Note: the PDK is modified. The flow below ran on IHP SG13G2 with a modified .lib file, in which the cells' delays, pin capacitances and power were randomly rescaled. The results are therefore not those of the original IHP SG13G2. The other PDK files (.lef, .gds, wire RC) are unchanged.

$ cat config.mk
export PLATFORM = ihp-sg13g2
export DESIGN_NAME = wb_stage
export DESIGN_NICKNAME = d
export VERILOG_FILES = /design/src/rtl/wb_stage.sv
export SDC_FILE = /design/constraint.sdc
export NUM_CORES = 1
export LEC_CHECK = 0
export BUFFER_PORTS_ARGS = -buffer_cell sg13g2_buf_4
export CORE_MARGIN = 20
export CORE_UTILIZATION = 51
export DETAILED_ROUTE_END_ITERATION = 10
export LIB_FILES = /design/modified/sg13g2_stdcell_typ_1p20V_25C.lib
export PLACE_DENSITY = 0.89
export SLEW_MARGIN = 0
export SYNTH_ARGS = -nofsm -noshare
export SYNTH_HDL_FRONTEND = slang
export SYNTH_SLANG_ARGS = --single-unit
$ cat constraint.sdc
create_clock -name clk -period 1.7 [get_ports clk]
set_input_delay 0.085 -clock clk [delete_from_list [all_inputs] [get_ports clk]]
set_output_delay 0.085 -clock clk [all_outputs]
set_load 0.03 [all_outputs]
$ cat src/rtl/wb_stage.sv
`default_nettype none
// ============================================================================
//  Module   : wb_stage
//  Brief    : RV32I writeback stage - arbitrates ALU results and load data
//             into one registered register-file write port, formats loads
//             and tracks outstanding loads in a busy scoreboard.
//  Revision : 1.0  initial release
// ============================================================================
module wb_stage #(
   parameter int DATA_WIDTH    = 32,
   parameter int ADDRESS_WIDTH = 5,
   parameter int NUM_REGS      = 32,
   parameter int MAX_ALU_STALL = 2
) (
   input  logic                     clk,
   input  logic                     rst_n,
   input  logic                     alu_valid,
   output logic                     alu_ready,
   input  logic [ADDRESS_WIDTH-1:0] alu_dest,
   input  logic [DATA_WIDTH-1:0]    alu_data,
   input  logic                     load_valid,
   output logic                     load_ready,
   input  logic [ADDRESS_WIDTH-1:0] load_dest,
   input  logic [2:0]               load_funct3,
   input  logic [1:0]               load_addr_lo,
   input  logic [DATA_WIDTH-1:0]    load_rdata,
   input  logic                     issue_valid,
   input  logic [ADDRESS_WIDTH-1:0] issue_dest,
   output logic                     rg_wrt_en,
   output logic [ADDRESS_WIDTH-1:0] rg_wrt_dest,
   output logic [DATA_WIDTH-1:0]    rg_wrt_data,
   output logic [NUM_REGS-1:0]      busy,
   output logic                     load_err
);

   localparam int c_CNT_W = (MAX_ALU_STALL < 2) ? 1 : $clog2(MAX_ALU_STALL + 1);
   localparam logic [c_CNT_W-1:0] c_STALL_MAX = c_CNT_W'(MAX_ALU_STALL);
   localparam logic [c_CNT_W-1:0] c_CNT_ONE   = c_CNT_W'(1);

   localparam logic [2:0] c_F3_LB  = 3'b000;
   localparam logic [2:0] c_F3_LH  = 3'b001;
   localparam logic [2:0] c_F3_LW  = 3'b010;
   localparam logic [2:0] c_F3_LBU = 3'b100;
   localparam logic [2:0] c_F3_LHU = 3'b101;

   logic [c_CNT_W-1:0]       r_stall_cnt;
   logic                     r_wrt_en;
   logic [ADDRESS_WIDTH-1:0] r_wrt_dest;
   logic [DATA_WIDTH-1:0]    r_wrt_data;
   logic [NUM_REGS-1:0]      r_busy;
   logic                     r_load_err;

   logic                     w_force;
   logic                     w_load_acc;
   logic                     w_alu_acc;
   logic [7:0]               w_byte;
   logic [15:0]              w_half;
   logic [DATA_WIDTH-1:0]    w_fmt;
   logic                     w_illegal;
   logic [NUM_REGS-1:0]      w_busy_nxt;

   // Loads normally win; the ALU is forced through after MAX_ALU_STALL losses.
   assign w_force    = (r_stall_cnt == c_STALL_MAX);
   assign load_ready = !w_force;
   assign alu_ready  = w_force | !load_valid;
   assign w_load_acc = load_valid & load_ready;
   assign w_alu_acc  = alu_valid & alu_ready;

   always_comb begin
      w_byte = load_rdata[7:0];
      case (load_addr_lo)
         2'd0: w_byte = load_rdata[7:0];
         2'd1: w_byte = load_rdata[15:8];
         2'd2: w_byte = load_rdata[23:16];
         2'd3: w_byte = load_rdata[31:24];
         default: w_byte = load_rdata[7:0];
      endcase
   end

   assign w_half = load_addr_lo[1] ? load_rdata[31:16] : load_rdata[15:0];

   always_comb begin
      w_fmt     = '0;
      w_illegal = 1'b0;
      case (load_funct3)
         c_F3_LB:  w_fmt = {{(DATA_WIDTH-8){w_byte[7]}}, w_byte};
         c_F3_LBU: w_fmt = {{(DATA_WIDTH-8){1'b0}}, w_byte};
         c_F3_LH:  w_fmt = {{(DATA_WIDTH-16){w_half[15]}}, w_half};
         c_F3_LHU: w_fmt = {{(DATA_WIDTH-16){1'b0}}, w_half};
         c_F3_LW:  w_fmt = load_rdata;
         default:  w_illegal = 1'b1;
      endcase
   end

   // Issue is applied after the clear so a same-cycle re-issue keeps the bit set.
   always_comb begin
      w_busy_nxt = r_busy;
      if (w_load_acc)
         w_busy_nxt[load_dest] = 1'b0;
      if (issue_valid && (issue_dest != '0))
         w_busy_nxt[issue_dest] = 1'b1;
   end

   always_ff @(posedge clk or negedge rst_n) begin
      if (!rst_n) begin
         r_stall_cnt <= '0;
         r_wrt_en    <= 1'b0;
         r_wrt_dest  <= '0;
         r_wrt_data  <= '0;
         r_busy      <= '0;
         r_load_err  <= 1'b0;
      end else begin
         if (alu_valid && !alu_ready)
            r_stall_cnt <= (r_stall_cnt == c_STALL_MAX) ? r_stall_cnt
                                                        : r_stall_cnt + c_CNT_ONE;
         else
            r_stall_cnt <= '0;

         r_busy     <= w_busy_nxt;
         r_load_err <= w_load_acc & w_illegal;

         if (w_load_acc) begin
            r_wrt_en   <= !w_illegal && (load_dest != '0);
            r_wrt_dest <= load_dest;
            r_wrt_data <= w_fmt;
         end else if (w_alu_acc) begin
            r_wrt_en   <= (alu_dest != '0);
            r_wrt_dest <= alu_dest;
            r_wrt_data <= alu_data;
         end else begin
            r_wrt_en   <= 1'b0;
         end
      end
   end

   assign rg_wrt_en   = r_wrt_en;
   assign rg_wrt_dest = r_wrt_dest;
   assign rg_wrt_data = r_wrt_data;
   assign busy        = r_busy;
   assign load_err    = r_load_err;

endmodule
`default_nettype wire

$ cat ihp-sg13g2_excerpts/config.mk
# From ihp-sg13g2/config.mk (excerpt)
# A value set with ?= is a default, which the design's own settings replace.
export DONT_USE_CELLS += \
sg13g2_lgcp_1 \
sg13g2_sighold \
sg13g2_slgcp_1 \
sg13g2_dfrbp_2
export IO_PLACER_V ?= Metal2
export IO_PLACER_H ?= Metal3
export MIN_ROUTING_LAYER    ?= Metal2
export MAX_ROUTING_LAYER    ?= Metal5
$ cat ihp-sg13g2_excerpts/tech.lef
# From ihp-sg13g2/lef/sg13g2_tech.lef (excerpt)
LAYER Metal2
  TYPE ROUTING ;
  DIRECTION VERTICAL ;
  PITCH 0.48 ;
  WIDTH 0.20 ;
END Metal2
LAYER Metal3
  TYPE ROUTING ;
  DIRECTION HORIZONTAL ;
  PITCH 0.42 ;
  WIDTH 0.20 ;
END Metal3
LAYER Metal4
  TYPE ROUTING ;
  DIRECTION VERTICAL ;
  PITCH 0.48 ;
  WIDTH 0.20 ;
END Metal4
LAYER Metal5
  TYPE ROUTING ;
  DIRECTION HORIZONTAL ;
  PITCH 0.42 ;
  WIDTH 0.20 ;
END Metal5
# From ihp-sg13g2/lef/sg13g2_stdcell.lef (excerpt)
SITE CoreSite
  CLASS CORE ;
  SIZE 0.48 BY 3.78 ;
END CoreSite
$ cat ihp-sg13g2_excerpts/setRC.tcl
# From ihp-sg13g2/setRC.tcl (excerpt)
# kohm/um and pF/um, for estimates until the routed wires are extracted.
set_layer_rc -layer Metal2 -resistance 2.53519E-03 -capacitance 1.69121E-04
set_layer_rc -layer Metal3 -resistance 1.54329E-03 -capacitance 1.82832E-04
set_layer_rc -layer Metal4 -resistance 6.31424E-04 -capacitance 1.66454E-04
set_layer_rc -layer Metal5 -resistance 6.84051E-04 -capacitance 8.57431E-05
set_wire_rc -signal -resistance 2.07259E-03 -capacitance 1.73072E-04
set_wire_rc -clock -resistance 2.48603E-03 -capacitance 1.44812E-04
$ cat ihp-sg13g2_excerpts/modified/cells.lib
/* modified .lib: these are not the original PDK's values */
/* Excerpt of the modified library that the flow read. It holds, for a selection of cell families,
   the type with the most total area after synthesis of the first run. Some cells of the worst setup
   path after layout of the first run are included. Delay tables are given for some arcs of that
   path, cut to the rows and columns near its slews and loads. Of an arc's conditions, only those
   that set its delay on the path are kept. The other tables are samples, cut to their first index
   points. Other cells, attributes and tables are omitted. */
/* /design/modified/sg13g2_stdcell_typ_1p20V_25C.lib (modified) */
library (sg13g2_stdcell_typ_1p20V_25C) {
  delay_model : table_lookup;
  capacitive_load_unit (1,pf);
  leakage_power_unit : "1pW";
  time_unit : "1ns";
  voltage_unit : "1V";
  input_threshold_pct_fall : 50;
  input_threshold_pct_rise : 50;
  nom_voltage : 1.2;
  output_threshold_pct_fall : 50;
  output_threshold_pct_rise : 50;
  slew_lower_threshold_pct_fall : 20;
  slew_lower_threshold_pct_rise : 20;
  slew_upper_threshold_pct_fall : 80;
  slew_upper_threshold_pct_rise : 80;
  power_lut_template (POWER_7x7ds1) {
    variable_1 : input_transition_time;
    variable_2 : total_output_net_capacitance;
  }
  lu_table_template (TIMING_DELAY_7x7ds1) {
    variable_1 : input_net_transition;
    variable_2 : total_output_net_capacitance;
  }
  power_lut_template (passive_POWER_7x1ds1) {
    variable_1 : input_transition_time;
  }
  cell (sg13g2_a221oi_1) {
    area : 14.5152;
    cell_leakage_power : 340.969;
    pin (Y) {
      direction : "output";
      function : "!((A1*A2)+(B1*B2)+C1)";
      timing () {
        related_pin : "B1";
        timing_sense : negative_unate;
        timing_type : combinational;
        when : "(A1 * !A2 * B2 * !C1)";
        cell_fall (TIMING_DELAY_7x7ds1) {
          index_1 ("0.0186, 0.0966");
          index_2 ("0.001, 0.0234");
          values ( \
            "0.0461557, 0.141948", \
            "0.0780076, 0.184696" \
          );
        }
      }
      internal_power () {
        related_pin : "C1";
        rise_power (POWER_7x7ds1) {
          index_1 ("0.0186, 0.0966, 0.174");
          index_2 ("0.001, 0.0234");
          values ( \
            "0.00663962, 0.00719632", \
            "0.00638435, 0.00677054", \
            "0.00662415, 0.00677936" \
          );
        }
      }
    }
    pin (A1) {
      direction : "input";
      capacitance : 0.00323354;
    }
    pin (A2) {
      direction : "input";
      capacitance : 0.00327269;
    }
    pin (B1) {
      direction : "input";
      capacitance : 0.00318774;
    }
    pin (B2) {
      direction : "input";
      capacitance : 0.00329244;
    }
    pin (C1) {
      direction : "input";
      capacitance : 0.00311293;
    }
  }
  cell (sg13g2_and2_1) {
    area : 9.072;
    cell_leakage_power : 306.87;
    pin (X) {
      direction : "output";
      function : "(A*B)";
    }
    pin (A) {
      direction : "input";
      capacitance : 0.00200862;
    }
    pin (B) {
      direction : "input";
      capacitance : 0.00200353;
    }
  }
  cell (sg13g2_and2_2) {
    area : 10.8864;
    pin (X) {
      direction : "output";
      function : "(A*B)";
      timing () {
        related_pin : "B";
        timing_sense : positive_unate;
        timing_type : combinational;
        cell_fall (TIMING_DELAY_7x7ds1) {
          index_1 ("0.0966, 0.174");
          index_2 ("0.001, 0.0468, 0.078");
          values ( \
            "0.184917, 0.291095, 0.348723", \
            "0.230411, 0.339881, 0.397712" \
          );
        }
      }
    }
    pin (A) {
      direction : "input";
      capacitance : 0.00200553;
    }
    pin (B) {
      direction : "input";
      capacitance : 0.00201704;
    }
  }
  cell (sg13g2_buf_2) {
    area : 9.072;
    pin (X) {
      direction : "output";
      function : "A";
      timing () {
        related_pin : "A";
        timing_sense : positive_unate;
        timing_type : combinational;
        cell_rise (TIMING_DELAY_7x7ds1) {
          index_1 ("0.0966, 0.174, 0.3294");
          index_2 ("0.001, 0.0468");
          values ( \
            "0.140263, 0.247085", \
            "0.1766, 0.285643", \
            "0.229188, 0.344576" \
          );
        }
        cell_fall (TIMING_DELAY_7x7ds1) {
          index_1 ("0.0186, 0.0966");
          index_2 ("0.001, 0.0468");
          values ( \
            "0.0915716, 0.183852", \
            "0.145993, 0.240224" \
          );
        }
      }
    }
    pin (A) {
      direction : "input";
      capacitance : 0.0024883;
    }
  }
  cell (sg13g2_buf_8) {
    area : 23.5872;
    cell_leakage_power : 1731.73;
    pin (X) {
      direction : "output";
      function : "A";
    }
    pin (A) {
      direction : "input";
      capacitance : 0.00813749;
    }
  }
  cell (sg13g2_dfrbpq_1) {
    area : 48.9888;
    cell_leakage_power : 1102.71;
    pin (Q) {
      direction : "output";
      function : "IQ";
    }
    pin (CLK) {
      direction : "input";
      capacitance : 0.00310204;
      internal_power () {
        rise_power (passive_POWER_7x1ds1) {
          index_1 ("0.0186, 0.0966");
          values ( \
            "0.0115991, 0.0111935" \
          );
        }
      }
    }
    pin (D) {
      direction : "input";
      capacitance : 0.00158997;
    }
    pin (RESET_B) {
      direction : "input";
      capacitance : 0.00569706;
    }
    ff (IQ,IQN) {
      clear : "RESET_B'";
      clocked_on : "CLK";
      next_state : "D";
    }
  }
  cell (sg13g2_dfrbpq_2) {
    area : 50.8032;
    pin (Q) {
      direction : "output";
      function : "IQ";
      timing () {
        related_pin : "CLK";
        timing_sense : non_unate;
        timing_type : rising_edge;
        cell_fall (TIMING_DELAY_7x7ds1) {
          index_1 ("0.0186, 0.0966");
          index_2 ("0.001, 0.0468");
          values ( \
            "0.305237, 0.419379", \
            "0.374003, 0.488013" \
          );
        }
      }
    }
    pin (CLK) {
      direction : "input";
      capacitance : 0.00311255;
    }
    pin (D) {
      direction : "input";
      capacitance : 0.00159407;
    }
    pin (RESET_B) {
      direction : "input";
      capacitance : 0.00574641;
    }
    ff (IQ,IQN) {
      clear : "RESET_B'";
      clocked_on : "CLK";
      next_state : "D";
    }
  }
  cell (sg13g2_inv_1) {
    area : 5.4432;
    cell_leakage_power : 122.856;
    pin (Y) {
      direction : "output";
      function : "!(A)";
      timing () {
        related_pin : "A";
        timing_sense : negative_unate;
        timing_type : combinational;
        cell_rise (TIMING_DELAY_7x7ds1) {
          index_1 ("0.0186, 0.0966, 0.174");
          index_2 ("0.001, 0.0234, 0.039");
          values ( \
            "0.0228268, 0.0942356, 0.142232", \
            "0.0442151, 0.141391, 0.1913", \
            "0.0548998, 0.178743, 0.234473" \
          );
        }
      }
    }
    pin (A) {
      direction : "input";
      capacitance : 0.00243733;
    }
  }
  cell (sg13g2_mux4_1) {
    area : 38.1024;
    cell_leakage_power : 688.163;
    pin (X) {
      direction : "output";
      function : "(A0*(!S0*!S1))+(A1*(S0*!S1))+(A2*(!S0*S1))+(A3*(S0*S1))";
      timing () {
        related_pin : "A0";
        timing_sense : positive_unate;
        timing_type : combinational;
        cell_rise (TIMING_DELAY_7x7ds1) {
          index_1 ("0.0186, 0.0966");
          index_2 ("0.001, 0.0234, 0.039");
          values ( \
            "0.248862, 0.393087, 0.474477", \
            "0.308507, 0.452976, 0.534397" \
          );
        }
      }
    }
    pin (A0) {
      direction : "input";
      capacitance : 0.00242069;
    }
    pin (A1) {
      direction : "input";
      capacitance : 0.00240097;
    }
    pin (A2) {
      direction : "input";
      capacitance : 0.00241951;
    }
    pin (A3) {
      direction : "input";
      capacitance : 0.00247324;
    }
    pin (S0) {
      direction : "input";
      capacitance : 0.00717644;
    }
    pin (S1) {
      direction : "input";
      capacitance : 0.0043657;
    }
  }
  cell (sg13g2_nand2b_1) {
    area : 9.072;
    cell_leakage_power : 217.364;
    pin (Y) {
      direction : "output";
      function : "!(!A_N*B)";
    }
    pin (A_N) {
      direction : "input";
      capacitance : 0.00201796;
    }
    pin (B) {
      direction : "input";
      capacitance : 0.00272283;
    }
  }
  cell (sg13g2_nand2b_2) {
    area : 14.5152;
    pin (Y) {
      direction : "output";
      function : "!(!A_N*B)";
      timing () {
        related_pin : "A_N";
        timing_sense : positive_unate;
        timing_type : combinational;
        cell_fall (TIMING_DELAY_7x7ds1) {
          index_1 ("0.0186, 0.0966, 0.174");
          index_2 ("0.001, 0.0468");
          values ( \
            "0.120425, 0.269173", \
            "0.175013, 0.324082", \
            "0.212411, 0.363314" \
          );
        }
      }
    }
    pin (A_N) {
      direction : "input";
      capacitance : 0.00197971;
    }
    pin (B) {
      direction : "input";
      capacitance : 0.00505409;
    }
  }
  cell (sg13g2_nor2_2) {
    area : 10.8864;
    cell_leakage_power : 218.937;
    pin (Y) {
      direction : "output";
      function : "!(A+B)";
      timing () {
        related_pin : "B";
        timing_sense : negative_unate;
        timing_type : combinational;
        cell_rise (TIMING_DELAY_7x7ds1) {
          index_1 ("0.0186, 0.0966, 0.174");
          index_2 ("0.039, 0.0648");
          values ( \
            "0.142075, 0.215366", \
            "0.176326, 0.25013", \
            "0.208176, 0.284013" \
          );
        }
      }
    }
    pin (A) {
      direction : "input";
      capacitance : 0.00493282;
    }
    pin (B) {
      direction : "input";
      capacitance : 0.00476367;
    }
  }
  cell (sg13g2_o21ai_1) {
    area : 9.072;
    cell_leakage_power : 163.366;
    pin (Y) {
      direction : "output";
      function : "!((A1+A2)*B1)";
      timing () {
        related_pin : "A1";
        timing_sense : negative_unate;
        timing_type : combinational;
        cell_rise (TIMING_DELAY_7x7ds1) {
          index_1 ("0.0186, 0.0966, 0.174");
          index_2 ("0.001, 0.0234");
          values ( \
            "0.0634994, 0.212446", \
            "0.0905809, 0.24323", \
            "0.10819, 0.269577" \
          );
        }
      }
      internal_power () {
        related_pin : "B1";
        rise_power (POWER_7x7ds1) {
          index_1 ("0.0186, 0.0966");
          index_2 ("0.001, 0.0234");
          values ( \
            "0.00252016, 0.0032844", \
            "0.00229194, 0.00293317" \
          );
        }
      }
    }
    pin (A1) {
      direction : "input";
      capacitance : 0.00404586;
    }
    pin (A2) {
      direction : "input";
      capacitance : 0.00400872;
    }
    pin (B1) {
      direction : "input";
      capacitance : 0.00385156;
    }
  }
  cell (sg13g2_or3_1) {
    area : 12.7008;
    cell_leakage_power : 204.831;
    pin (X) {
      direction : "output";
      function : "(A+B+C)";
      timing () {
        related_pin : "A";
        timing_sense : positive_unate;
        timing_type : combinational;
        cell_rise (TIMING_DELAY_7x7ds1) {
          index_1 ("0.0186, 0.0966");
          index_2 ("0.001, 0.0234, 0.039");
          values ( \
            "0.0826322, 0.169212, 0.225161", \
            "0.134966, 0.222051, 0.277948" \
          );
        }
      }
    }
    pin (A) {
      direction : "input";
      capacitance : 0.00264611;
    }
    pin (B) {
      direction : "input";
      capacitance : 0.00257818;
    }
    pin (C) {
      direction : "input";
      capacitance : 0.00245114;
    }
  }
}
Results with the modified .lib:
# Word-level counts from Yosys, hierarchy flattened
# Index checks and enable logic that the tools add are counted.
[op_classes]
add_sub_neg = 1
magnitude_cmp = 4
eq_ne = 9
n_mux = 18
bitwise = 7
reduce_logical = 15
[op_table]
columns = ["op", "count"]
rows = [
  ["$pmux 32 s5", 1],
  ["$mux 32", 4],
  ["$and 32x32->32", 1],
  ["$not 32->32", 1],
  ["$or 32x32->32", 1],
  ["$pmux 8 s4", 1],
  ["$mux 16", 1],
  ["$reduce_bool 5->1", 3],
  ["$lt 5x6->1 const B", 2],
  ["$demux 1 s5", 2],
  ["$ge 5x1->1 const B", 2],
  ["$mux 5", 2],
  ["$eq 2x2->1 const B", 3],
  ["$eq 3x3->1 const B", 2],
  ["$logic_and 1x1->1", 5],
  ["$mux 1", 5],
  ["$reduce_or 5->1", 1],
  ["$mux 2", 2],
  ["$and 1x1->1", 3],
  ["$eq 3x1->1 const B", 1],
  ["$eq 3x2->1 const B", 1],
  ["$logic_not 1->1", 3],
  ["$logic_not 3->1", 1],
  ["$add 2x1->2 const B", 1],
  ["5 further kinds", 5],
]
[totals]
regBits = 73
output_inout_bits = 73

# Depth between registers and ports, before layout
# Gate-level depths: netlist of the first run.
[depth]
word_depth = 9
ltp_mapped = 8
mapped_depth_nobuf = 6

# Worst setup path before layout of the first run
# Ideal clock, no wire load.
[synth_timing]
kind = "flip-flop to flip-flop"
start = "register r_stall_cnt[0]"
end = "register r_wrt_data[31] (netlist: rg_wrt_data[31])"
t_arrival_ns = 1.441
required_ns = 1.471
slack_ns = 0.030
path_stages_with_launch = 9
n_path_buf = 3
path_cell_list = "dfrbpq_1 > nand2b_2 > and2_1 > buf_8 > buf_16 > nor2_2 > buf_8 > a221oi_1 > nor2_1"
[synth_via]
elab_chain_cells = 4
elab_cells_between_ends = 7
[synth_lines]
columns = ["item", "line", "rtl"]
rows = [
  ["start: declaration", "46", "logic [c_CNT_W-1:0] r_stall_cnt;"],
  ["start signal: assignment", "114", "r_stall_cnt <= (r_stall_cnt == c_STALL_MAX) ? r_stall_cnt"],
  ["$eq 2x2->1 *", "63", "assign w_force = (r_stall_cnt == c_STALL_MAX);"],
  ["$logic_not 1->1 *", "64", "assign load_ready = !w_force;"],
  ["via load_ready", "22", "output logic load_ready,"],
  ["$and 1x1->1 *", "66", "assign w_load_acc = load_valid & load_ready;"],
  ["$mux 32 / $reduce_bool 2->1 (equally long branches)", "--", ""],
  ["end signal: assignment", "125", "r_wrt_data <= w_fmt;"],
  ["end signal: assignment", "129", "r_wrt_data <= alu_data;"],
  ["end: declaration", "49", "logic [DATA_WIDTH-1:0] r_wrt_data;"],
]
# Mark *: on every way through the listed nets, which the timed path passes. The rest lies on a longest branch.
# A chain may end at the register's enable or synchronous reset.

# Worst setup path after layout of the first run
[layout_timing]
start = "register r_stall_cnt[0]"
end = "register r_wrt_data[20] (netlist: rg_wrt_data[20])"
[layout_via]
elab_chain_cells = 4
elab_cells_between_ends = 7
[layout_lines]
columns = ["item", "line"]
rows = [
  ["$eq 2x2->1 *", "63"],
  ["$or 1x1->1 / $logic_not 1->1 (equally long branches)", "65, 64"],
  ["$and 1x1->1, on equally long branches", "67, 66"],
  ["$reduce_bool 2->1 (no source line) / $mux 32 (equally long branches)", "--"],
]
# Mark *: on every way between the ends. The rest lies on a longest branch, timed or not.

# Cells and area after synthesis of the first run, for the excerpt's cell types
[synth_cells_by_type]
columns = ["lib_cell", "count", "area_um2"]
rows = [
  ["dfrbpq_1", 73, 3576.2],
  ["o21ai_1", 84, 762.0],
  ["a221oi_1", 25, 362.9],
  ["mux4_1", 7, 266.7],
  ["nand2b_1", 21, 190.5],
  ["nor2_2", 11, 119.8],
  ["and2_1", 13, 117.9],
  ["buf_8", 5, 117.9],
  ["buf_2", 5, 45.4],
  ["inv_1", 5, 27.2],
  ["nand2b_2", 1, 14.5],
  ["or3_1", 1, 12.7],
  ["other types (19)", 136, 1362.3],
  ["all cells", 387, 6976.1],
]

# Worst setup path after layout of the first run, arc by arc
# Extracted parasitics: loads include the wires, and delays are computed at the effective capacitance, not at the whole load.
[layout_path_start]
kind = "flip-flop to flip-flop"
launch_clock_arrival_ns = 0.5215
[layout_arcs]
columns = ["lib_cell", "pins", "edge_in_out", "wire_delay_in_ns", "input_slew_ns", "load_cap_pF", "arc_delay_ns", "t_out_ns"]
rows = [
  ["dfrbpq_2", "CLK -> Q", "rise -> fall", 0.0000, 0.0609, 0.0132, 0.3729, 0.8944],
  ["nand2b_2", "A_N -> Y", "fall -> fall", 0.0002, 0.0612, 0.0141, 0.1928, 1.0874],
  ["and2_2", "B -> X", "fall -> fall", 0.0002, 0.0972, 0.0192, 0.2273, 1.3148],
  ["buf_2", "A -> X", "fall -> fall", 0.0002, 0.0724, 0.0208, 0.1694, 1.4844],
  ["buf_2", "A -> X", "fall -> fall", 0.0001, 0.0669, 0.0321, 0.1885, 1.6730],
  ["nor2_2", "B -> Y", "fall -> rise", 0.0002, 0.0923, 0.0429, 0.1853, 1.8585],
  ["buf_2", "A -> X", "rise -> rise", 0.0002, 0.1909, 0.0180, 0.2228, 2.0815],
  ["a221oi_1", "B1 -> Y", "rise -> fall", 0.0003, 0.0782, 0.0099, 0.1119, 2.1938],
  ["nor2_1", "B -> Y", "fall -> rise", 0.0002, 0.1106, 0.0102, 0.1190, 2.3129],
]
[layout_path_end]
t_arrival_ns = 2.3131
required_ns = 1.9820
slack_ns = -0.3310

Results with the modified .lib:
==> metrics.yaml, run 1 <==
outcome: "finished, violations left"
violations: "fanout limit, setup timing"
cts_tree: "done"
critPathCaptureType: "register"
track_usage_pct: 14.5
coreArea_um2: 13200
path_clk_slew_ns: 0.07
yosysWarningCount: 1
die_y_um: 157
fin_skew_ns: 0.00748
cp-start-kind: "register"
antennaDiodeCount: 0
rsz0062_at_grt: "yes"
fin_ws_ns: -0.331
swShare_pct: 21.0
min_path_type: "primary input to register"
dp_hpwl_mm: 16.6
via_per_inst: 7.25
final_cell_mix: "buf_4 (169), o21ai_1 (84), dlygate4sd3_1 (79)"
ant_nets: 0
initial_utilization_pct: 52.7
crit_type: "register to register"
ios: 162
fin_setup_tns_ns: -12.95
grt_pass1_vias: 4723
hold_viol_final: 0
drtPass1Iterations: 4
drv_fanout: 1
gp_congestion: 0.528
p_int_mw: 5.25
dieArea_um2: 24600
rr_worst_depth: 8
power_mw: 6.65
route.metal4.wl_mm: 4.06
comb_power_share_pct: 26.6
worstPathRequired_ns: 1.98
placed_cell_area_um2: 9440
cts-root-buf: "buf_4"
stdcell_area_um2: 11600
switching_power_mw: 1.40
arrival_ns: 2.31
nets: 769
slew_viol_final: 0
drive_gt1_share_pct: 37.8
tap_cells: 0
seq_power_share_pct: 43.5
hold_depth: 4
ir_worst_vdd_mv: 9.61
grt_pass1_wl_mm: 38.3
fp.dieW_um: 157
rows: 30
synth_seq_area_share_pct: 51.3
synth_cells: 387
yosys-top-cells-area: "dfrbpq_1 (51%), o21ai_1 (11%), a221oi_1 (5.2%)"
power_frac_clock_pct: 29.9
fin_crit_sh_pct: 119
worstMarginPinSlew_ns: 0.453
maxCapViolCount: 0
antenna_found_initial: 0
drt_iter0_drc: 632
netlist_area_um2: 6980
grt.overflow.total: 0
power.leakage_nw: 543
synth_area_per_cell_um2: 18.0
yosysTopAreaCellShare_pct: 51.3
period_minus_slack_ns: 2.03
clock_path_buffers: 2
synth_largest_area_cell: "dfrbpq_1"
hold-worst-slack_ns: 0.0696
wl_metal2_mm: 13.7
max_freq_mhz: 492
powerDensity_nw_per_um2: 572
area_delta_synth_final_pct: 66.7
cp_max_fo: 8
layout_commonest_cell: "buf_4"
cts.sinks: 73
slew_headroom_pct: 81.9
synthesis.nets: 476
worstSkewPairLatency_ns: 0.53
grt_max_degree: 17
h-tree-depth: 4
postRouteWirelength_mm: 28.0
synth_seq_cells: 73
setup_viol: 71
synth.distinct_cells: 31
cts_made_buffers: 17
wire_per_inst_um: 40.9
wl_metal3_mm: 10.2
io_buffers: 161
drc: 0
via_count: 4965
final_core_util_pct: 87.9
==> sequential cells by signal, indices dropped and copies added, names as in the netlist <==
signal       cells
rg_wrt_dest      5
r_stall_cnt      2
rg_wrt_data     32
rg_wrt_en        1
busy            32
load_err         1
==> layout make-up <==
cell class | count | area [µm²]
Clock buffer | 24 | 494
Fill cell | 338 | 1600
Sequential cell | 73 | 3580
Timing Repair Buffer | 303 | 4450
Inverter | 6 | 45.4
Multi-Input combinational cell | 279 | 3060
==> metrics by stage <==
stage / cells / setup slack (ns)
after floorplan: 387 / 0.0298
after global placement: 567 / 0.0297
after detailed placement: 567 / -0.0449
after CTS: 680 / -0.0801
after global routing: 685 / -0.355
final: 685 / -0.331
==> logic make-up (layout without fill, tap and decap cells) <==
group	Yosys count	count (layout)	synth area share [%]
AO/OA/AOI/OAI	152	152	22.8
buffers and inverters	35	333	6.14
flip-flops	73	73	51.3
multiplexers	10	10	4.60
AND/OR/NAND/NOR	117	117	15.2
==> cells in the mapped netlist <==
cell type / count
nor2b_1: 6
nand3_1: 13
mux4_1: 7
a21oi_2: 10
a21o_1: 2
nand2_1: 22
inv_4: 1
buf_2: 5
buf_4: 7
buf_8: 5
nor3_1: 1
a221oi_1: 25
nor2_2: 11
nand2_2: 1
or2_1: 1
inv_1: 5
nor4_1: 1
a22oi_1: 8
buf_16: 1
o21ai_1: 84
nand3b_1: 8
and2_1: 13
nand2b_2: 1
nand2b_1: 21
and4_1: 1
or3_1: 1
mux2_1: 3
nor2_1: 16
a21oi_1: 23
dfrbpq_1: 73
buf_1: 11
==> routing by layer <==
| layer | part of all wire (%) | vias to the layer above | track usage (%) |
|---|---|---|---|
| Metal5 | 0.38 | - | 0 |
| Metal4 | 14 | 29 | 2.47 |
| Metal3 | 36 | 509 | 18.4 |
| Metal2 | 49 | 2351 | 40.1 |
| Metal1 | - | 2076 | - |
==> critical path, cell delays in order, from the launching register on <==
cell and delay [ns]:
dfrbpq_2 0.37, nand2b_2 0.19, and2_2 0.23, buf_2 0.17, buf_2 0.19, nor2_2 0.19
buf_2 0.22, a221oi_1 0.11, nor2_1 0.12
==> timing repair <==
| item | CTS | global route |
|---|---|---|
| endpoints found under the setup margin | 47 | 72 |
| hold buffers | 78 | 1 |
| gates resized for setup | 18 | 27 |
| gates cloned | 0 | 0 |
| pin swaps | 40 | 23 |
| hold endpoints to repair | 67 | 1 |
| setup buffers | 11 | 4 |
==> final timing paths <==
check                                              start  slack, ns                          end
worst min register to register         busy[0]$_DFF_PN0_       0.50            busy[0]$_DFF_PN0_
min in group asynchronous                          rst_n       0.56   rg_wrt_data[8]$_DFFE_PN0P_
max in group asynchronous                          rst_n       0.21            busy[8]$_DFF_PN0_
worst max-delay path            r_stall_cnt[0]$_DFF_PN0_      -0.33  rg_wrt_data[20]$_DFFE_PN0P_
worst max register to register  r_stall_cnt[0]$_DFF_PN0_      -0.33  rg_wrt_data[20]$_DFFE_PN0P_
worst min-delay path                       load_rdata[5]       0.07   rg_wrt_data[5]$_DFFE_PN0P_
==> power groups by stage <==
| stage | logic (mW) | clock network [mW] | registers (mW) |
|---|---|---|---|
| 6_report | 1.77 | 1.99 | 2.89 |
| 5_1_grt | 1.83 | 2.05 | 2.90 |
| 4_1_cts | 1.66 | 1.95 | 2.87 |
| 3_5_place_dp | 1.44 | 0 | 2.91 |
| 3_3_place_gp | 1.40 | 0 | 2.91 |
| 2_1_floorplan | 0.381 | 0 | 3.13 |
(Power assumes the default switching activity.)
==> inputs of run 2 (changes only) <==
Settings changed: ABC_AREA set to 1, CORE_UTILIZATION 51 to 54, CTS_BUF_LIST set to sg13g2_buf_8, PLACE_DENSITY 0.89 to 0.9.
Results with the modified .lib:
==> run 2 against run 1 <==
  * The flow finishes with violations (fanout limit)
  * Hold slack worse by 0.049 ns
  * Critical endpoint is now busy[5]$_DFF_PN0_
  * Global-route usage shrank 3.7 points
  * First-iteration DRC count decreased by 41%
  * Highest routed layer unchanged
  * Clock skew fell by 0.0017 ns
  * Critical path depth up 3
  * Flip-flop and latch count unchanged
  * Sequential share of layout area grew 1.2 points
  * Largest cell class is now sequential cells
==> metrics.yaml, run 2 <==
final_cells: 811  # was 685
drc: 0  # unchanged
grt_max_degree: 17  # unchanged
yosysWarningCount: 1  # unchanged
via_count: 4783  # was 4,965
synth_seq_cells: 73  # unchanged
drive_gt1_share_pct: 32.1  # was 37.8%
grtUsagemetal3_pct: 16.7  # was 18.4%
cts-root-buf: "buf_8"  # was buf_4
slew_headroom_pct: 71.9  # was 81.9%
ir_worst_vdd_mv: 7.95  # was 9.61 mV
outcome: "finished, violations left"  # unchanged
ant_nets: 0  # unchanged
placedCellCount: 778  # was 567
cts.sinks: 73  # unchanged
clock_path_buffers: 2  # unchanged
worstMarginPinSlew_ns: 0.703  # was 0.453 ns
maxCapViolCount: 0  # unchanged
yosysTopAreaCellShare_pct: 43.1  # was 51.3%
hold_depth: 3  # was 4
rr_worst_depth: 9  # was 8
final_cell_mix: "buf_4 (161), inv_1 (122), nor2_1 (87)"  # was buf_4 (169), o21ai_1 (84), dlygate4sd3_1 (79)
violations: "fanout limit"  # was fanout limit, setup timing
antenna_found_initial: 0  # unchanged
wl_metal2_mm: 10.8  # was 13.7 mm
die_y_um: 164  # was 157 µm
yosys-top-cells-area: "dfrbpq_1 (43%), nor2_1 (7.6%), inv_1 (7.6%)"  # was dfrbpq_1 (51%), o21ai_1 (11%), a221oi_1 (5.2%)
wire_per_inst_um: 26.7  # was 40.9 µm
grt_pass1_wl_mm: 32.6  # was 38.3 mm
comb_power_share_pct: 25.5  # was 26.6%
area_delta_synth_final_pct: 34.8  # was 66.7%
nets: 895  # was 769
grt_pass1_vias: 4689  # was 4,723
slew_viol_final: 0  # unchanged
switching_power_mw: 1.26  # was 1.40 mW
p_int_mw: 4.92  # was 5.25 mW
synthesis.nets: 690  # was 476
fillerInstances: 647  # was 338
synth_largest_area_cell: "dfrbpq_1"  # unchanged
grt_util_metal4_pct: 0.412  # was 2.47%
yosysMostFrequentCell: "inv_1"  # was o21ai_1
initial_utilization_pct: 55.6  # was 52.7%
path_clk_slew_ns: 0.05  # was 0.07 ns
wl_metal3_mm: 9.44  # was 10.2 mm
powerDensity_nw_per_um2: 553  # was 572 nW/µm²
fin_skew_ns: 0.00579  # was 0.00748 ns
synth_ff_type: "dfrbpq_1"  # unchanged
dieArea_um2: 26900  # was 24,600 µm²
synth.distinct_cells: 25  # was 31
route.metal4.wl_mm: 1.30  # was 4.06 mm
cts_made_buffers: 17  # unchanged
synth_area_per_cell_um2: 13.8  # was 18.0 µm²
netlist_area_um2: 8290  # was 6980 µm²
antennaDiodeCount: 0  # unchanged
period_minus_slack_ns: 1.63  # was 2.03 ns
synth_cells: 601  # was 387
cts_tree: "done"  # unchanged
crit_type: "primary input to register"  # was register to register
netlist_top_cells_count: "inv_1 (115), nor2_1 (87), dfrbpq_1 (73)"  # was o21ai_1 (84), dfrbpq_1 (73), a221oi_1 (25)
gp_congestion: 0.556  # was 0.528
min_path_type: "primary input to register"  # unchanged
grt.busiest_layer: "Metal2"  # unchanged
grt_util_metal2_pct: 27.3  # was 40.1%
power_frac_clock_pct: 27.8  # was 29.9%
drt_iter0_drc: 371  # was 632
cp-start-kind: "primary input"  # was register
track_usage_pct: 10.8  # was 14.5%
drtPass1Iterations: 5  # was 4
dp_hpwl_mm: 17.9  # was 16.6 mm
ios: 162  # unchanged
arrival_ns: 1.76  # was 2.31 ns
io_buffers: 161  # unchanged
swShare_pct: 20.4  # was 21.0%
rsz0062_at_grt: "no"  # was yes
layout_commonest_cell: "buf_4"  # unchanged
worstPathRequired_ns: 1.83  # was 1.98 ns
postRouteWirelength_mm: 21.6  # was 28.0 mm
hold_viol_final: 0  # unchanged
worstSkewPairLatency_ns: 0.35  # was 0.53 ns
fp.dieW_um: 164  # was 157 µm
setup_viol: 0  # was 71
h-tree-depth: 4  # unchanged
fin_crit_sh_pct: 95.8  # was 119%
grt.overflow.total: 0  # unchanged
cp_max_fo: 8  # unchanged
max_freq_mhz: 614  # was 492 MHz
coreArea_um2: 14900  # was 13,200 µm²
via_per_inst: 5.90  # was 7.25
critPathCaptureType: "register"  # unchanged
drv_fanout: 1  # unchanged
rows: 32  # was 30
seq_power_share_pct: 46.7  # was 43.5%
fin_setup_tns_ns: 0  # was -12.95 ns
tap_cells: 0  # unchanged
synth_seq_area_share_pct: 43.1  # was 51.3%
power.leakage_nw: 635  # was 543 nW
-- run 2: cell types whose count changed after synthesis, sizes merged, moves of 22 or more --
cell / delta
a22oi: +35
a221oi: -25
nor2b: +62
inv: +126
o21ai: -79
nor3: +52
nor2: +66
nand2b: -22
-- run 2: cell families (layout without fill, tap and decap cells) --
| logic type | after synthesis | count (layout) | synth area share, % |
|---|---|---|---|
| buffers and inverters | 164 | 374 | 14.6 |
| flip-flops | 73 | 73 | 43.1 |
| AND/OR/NAND/NOR | 265 | 265 | 29.8 |
| AO/OA/AOI/OAI | 99 | 99 | 12.5 |
-- run 2: what timing repair did --
item                                   CTS  global route
setup endpoints to repair                1             9
setup buffers                            0             4
pin swaps                                0             1
endpoints found under the hold margin    4             1
gates resized for setup                  1             2
gates cloned                             0             0
hold buffers                             4             1
-- run 2: area by class of cell --
| type | count | area (µm²) | area share (%) |
|---|---|---|---|
| repair buffers | 218 | 2900 | 25.9 |
| clock buffers | 17 | 401 | 3.59 |
| flip-flops and latches | 73 | 3580 | 32.0 |
| multi-input cells | 364 | 3510 | 31.4 |
| clock inverters | 7 | 38.1 | 0.341 |
| inverters | 132 | 760 | 6.80 |
-- run 2: per-layer routing --
layer	vias to the layer above	part of all wire, %
Metal5	-	0.26
Metal1	2384	-
Metal4	12	6.0
Metal2	2155	50
Metal3	232	44
-- run 2: power by group through the flow --
stage | logic, mW | clock network (mW) | registers [mW]
after floorplan | 0.493 | 0 | 3.13
after global placement | 1.52 | 0 | 2.91
after detailed placement | 1.56 | 0 | 2.91
after CTS | 1.57 | 1.74 | 2.88
after global routing | 1.66 | 1.80 | 2.90
final | 1.57 | 1.72 | 2.88
-- run 2: worst max-delay path: stages --
cell	delay (ns)
buf_4	0.10
dlygate4sd3_1	0.56
inv_1	0.07
a21oi_2	0.15
inv_4	0.09
nor2b_1	0.11
inv_1	0.09
nor2_2	0.17
nand2_1	0.15
a22oi_1	0.12
inv_1	0.08
-- run 2: path summary, 6_finish.rpt --
check / start / endpoint / slack [ns]
setup / recovery: load_valid / busy[5]$_DFF_PN0_ / 0.07
hold / removal: load_funct3[1] / load_err$_DFF_PN0_ / 0.02
setup reg to reg: r_stall_cnt[0]$_DFF_PN0_ / busy[5]$_DFF_PN0_ / 0.12
hold reg to reg: r_stall_cnt[0]$_DFF_PN0_ / r_stall_cnt[0]$_DFF_PN0_ / 0.47
max in group asynchronous: rst_n / load_err$_DFF_PN0_ / 0.91
min in group asynchronous: rst_n / busy[22]$_DFF_PN0_ / 0.10
-- run 2: metrics by stage --
| step | util [%] | setup WS, ns | power (mW) | hold slack, ns | cell area, µm² |
|---|---|---|---|---|---|
| floorplan | - | 0.340 | 3.63 | 0.228 | 8290 |
| global placement | 71.1 | 0.207 | 4.43 | 0.351 | 10600 |
| detailed placement | 71.1 | 0.136 | 4.47 | 0.357 | 10600 |
| CTS | 74.6 | 0.0157 | 6.19 | 0.00335 | 11100 |
| global route | 74.9 | 0.0106 | 6.37 | 0.0139 | 11200 |
| finish | 74.9 | 0.0708 | 6.18 | 0.0209 | 11200 |
==> inputs of run 3 (changes only) <==
==> constraint.sdc (replaced) <==
create_clock -name clk -period 1.7 [get_ports clk]
set_input_delay 0.17 -clock clk [delete_from_list [all_inputs] [get_ports clk]]
set_output_delay 0.17 -clock clk [all_outputs]
set_load 0.03 [all_outputs]
Results with the modified .lib:
==> run 3 against run 2 <==
  * The flow still finishes with violations (fanout limit)
  * Count of clock-buffer cells in the layout unchanged
  * Clock power about the same
  * Cell area fell by 0.60%
  * Worst setup slack better by 0.033 ns
  * Final cell count shrank 0.62%
  * Clock skew increased by 0.0044 ns
  * Largest cell class unchanged
  * Die area unchanged
  * Largest power group unchanged
  * Sequential share of layout area is 0.23 points higher
  * Hold slack gained 0.043 ns
  * Core utilization down 0.45 points
  * Flip-flop and latch count unchanged
==> metrics.yaml, run 3 (synthesized netlist as in run 2, its figures left out) <==
outcome: "finished, violations left"  # unchanged
violations: "fanout limit"  # unchanged
period_minus_slack_ns: 1.60  # was 1.63 ns
nets: 890  # was 895
drv_fanout: 1  # unchanged
cts.sinks: 73  # unchanged
layout_commonest_cell: "buf_4"  # unchanged
slew_viol_final: 0  # unchanged
setup_viol: 0  # unchanged
dieArea_um2: 26900  # unchanged
grt_max_degree: 17  # unchanged
multi_input_area_um2: 3510  # unchanged
ant_nets: 0  # unchanged
fillerInstances: 660  # was 647
dp_hpwl_mm: 17.6  # was 17.9 mm
maxCapViolCount: 0  # unchanged
power.leakage_nw: 639  # was 635 nW
power_frac_clock_pct: 27.9  # was 27.8%
final_core_util_pct: 74.5  # was 74.9%
cts_made_buffers: 17  # unchanged
ios: 162  # unchanged
slew_headroom_pct: 76.3  # was 71.9%
cp_max_fo: 8  # unchanged
drt_iter0_drc: 313  # was 371
area_delta_synth_final_pct: 34.0  # was 34.8%
slowest_delay_ns: 0.36  # was 0.56 ns
hold_depth: 3  # unchanged
rsz0062_at_grt: "no"  # unchanged
final_cell_mix: "buf_4 (161), inv_1 (122), nor2_1 (87)"  # unchanged
critPathCaptureType: "output port"  # was register
rr_worst_depth: 8  # was 9
io_buffers: 161  # unchanged
hold_viol_final: 0  # unchanged
crit_type: "register to output port"  # was primary input to register
critPathSlowestCell: "dfrbpq_2"  # was dlygate4sd3_1
powerDensity_nw_per_um2: 555  # was 553 nW/µm²
min_path_type: "primary input to register"  # unchanged
antenna_found_initial: 0  # unchanged
track_usage_pct: 10.7  # was 10.8%
comb_power_share_pct: 25.2  # was 25.5%
ctsHoldBuffers: 0  # was 4
grt_pass1_vias: 4704  # was 4,689
switching_power_mw: 1.26  # about the same
stdcell_area_um2: 11100  # was 11,200 µm²
swShare_pct: 20.4  # about the same
postRouteWirelength_mm: 21.2  # was 21.6 mm
cp-start-kind: "register"  # was primary input
tap_cells: 0  # unchanged
drive_gt1_share_pct: 32.3  # was 32.1%
drc: 0  # unchanged
fp.dieW_um: 164  # unchanged
via_count: 4714  # was 4,783
initial_utilization_pct: 55.6  # unchanged
placed_cell_area_um2: 10600  # about the same
fin_crit_sh_pct: 93.9  # was 95.8%
crit_path_cell_trace: "inv_2, a21oi_2, inv_4, buf_2, buf_8, buf_4"  # was buf_4, dlygate4sd3_1, inv_1, a21oi_2, inv_4, nor2b_1, inv_1, nor2_2, nand2_1, a22oi_1, inv_1
p_int_mw: 4.91  # was 4.92 mW
fin_skew_ns: 0.0101  # was 0.00579 ns
wire_per_inst_um: 26.3  # was 26.7 µm
gp_congestion: 0.556  # unchanged
cts-root-buf: "buf_8"  # unchanged
antennaDiodeCount: 0  # unchanged
worstPathRequired_ns: 1.53  # was 1.83 ns
coreArea_um2: 14900  # unchanged
via_per_inst: 5.85  # was 5.90
grt_pass1_wl_mm: 32.0  # was 32.6 mm
cts_tree: "done"  # unchanged
arrival_ns: 1.43  # was 1.76 ns
path_clk_slew_ns: 0.05  # about the same
regArea_um2: 3580  # about the same
ff2ff_setup_slack_ns: 0.17  # was 0.12 ns
clock_path_buffers: 2  # unchanged
fin_setup_tns_ns: 0  # unchanged
grt.overflow.total: 0  # unchanged
seq_power_share_pct: 46.8  # was 46.7%
power_mw: 6.16  # was 6.18 mW
ir_worst_vdd_mv: 27.2  # was 7.95 mV
die_y_um: 164  # unchanged
max_freq_mhz: 627  # was 614 MHz
rows: 32  # unchanged
worstSkewPairLatency_ns: 0.36  # was 0.35 ns
worstMarginPinSlew_ns: 0.594  # was 0.703 ns
h-tree-depth: 4  # unchanged
drtPass1Iterations: 5  # unchanged
hold-worst-slack_ns: 0.0643  # was 0.0209 ns
[run 3: cell type report]
| type | instances | area share (%) |
|---|---|---|
| Clock buffer | 17 | 3.61 |
| Sequential cell | 73 | 32.2 |
| Clock inverter | 7 | 0.343 |
| Inverter | 132 | 6.84 |
| Multi-Input combinational cell | 364 | 31.6 |
| Timing Repair Buffer | 213 | 25.4 |
[run 3: stage by stage]
step	setup slack, ns	std cells
4_1_cts	0.00813	805
2_1_floorplan	0.340	601
5_1_grt	0.00735	806
3_3_place_gp	0.191	781
3_5_place_dp	0.130	781
6_report	0.104	806
[run 3: power groups by stage]
stage                     sequential, mW  clock [mW]  combinational (mW)
after floorplan                     3.13           0               0.493
after global placement              2.91           0                1.53
after detailed placement            2.91           0                1.55
after CTS                           2.88        1.74                1.56
after global routing                2.90        1.80                1.64
final                               2.89        1.72                1.56
[run 3: path summary, 6_finish.rpt]
| check | to | startpoint |
|---|---|---|
| max in group asynchronous | rg_wrt_dest[3]$_DFFE_PN0P_ | rst_n |
| setup / recovery | alu_ready | r_stall_cnt[0]$_DFF_PN0_ |
| hold / removal | r_stall_cnt[1]$_DFF_PN0_ | load_valid |
| hold reg to reg | r_stall_cnt[0]$_DFF_PN0_ | r_stall_cnt[0]$_DFF_PN0_ |
| min in group asynchronous | busy[21]$_DFF_PN0_ | rst_n |
| setup reg to reg | rg_wrt_data[8]$_DFFE_PN0P_ | r_stall_cnt[0]$_DFF_PN0_ |
[run 3: timing repair]
item | CTS | global route
endpoints found under the hold margin | 0 | 0
endpoints found under the setup margin | 1 | 7
setup buffers | 0 | 1
pin swaps | 0 | 0
gates resized for setup | 2 | 2
[run 3: per-layer routing]
metal / part of all wire, % / vias up / routed length (µm) / global-route usage, %
Metal1: - / 2373 / - / -
Metal2: 51 / 2140 / 10700 / 27.0
Metal3: 44 / 194 / 9380 / 16.5
Metal4: 5.0 / 7 / 1070 / 0.463
Metal5: 0.16 / - / 33 / 0
[run 3: worst max-delay path, delay by kind of cell (launching register included)]
| kind | cells | cell delay (ns) |
|---|---|---|
| flip-flops | 1 | 0.36 |
| AO/OA/AOI/OAI | 1 | 0.12 |
| buffers and inverters | 5 | 0.60 |
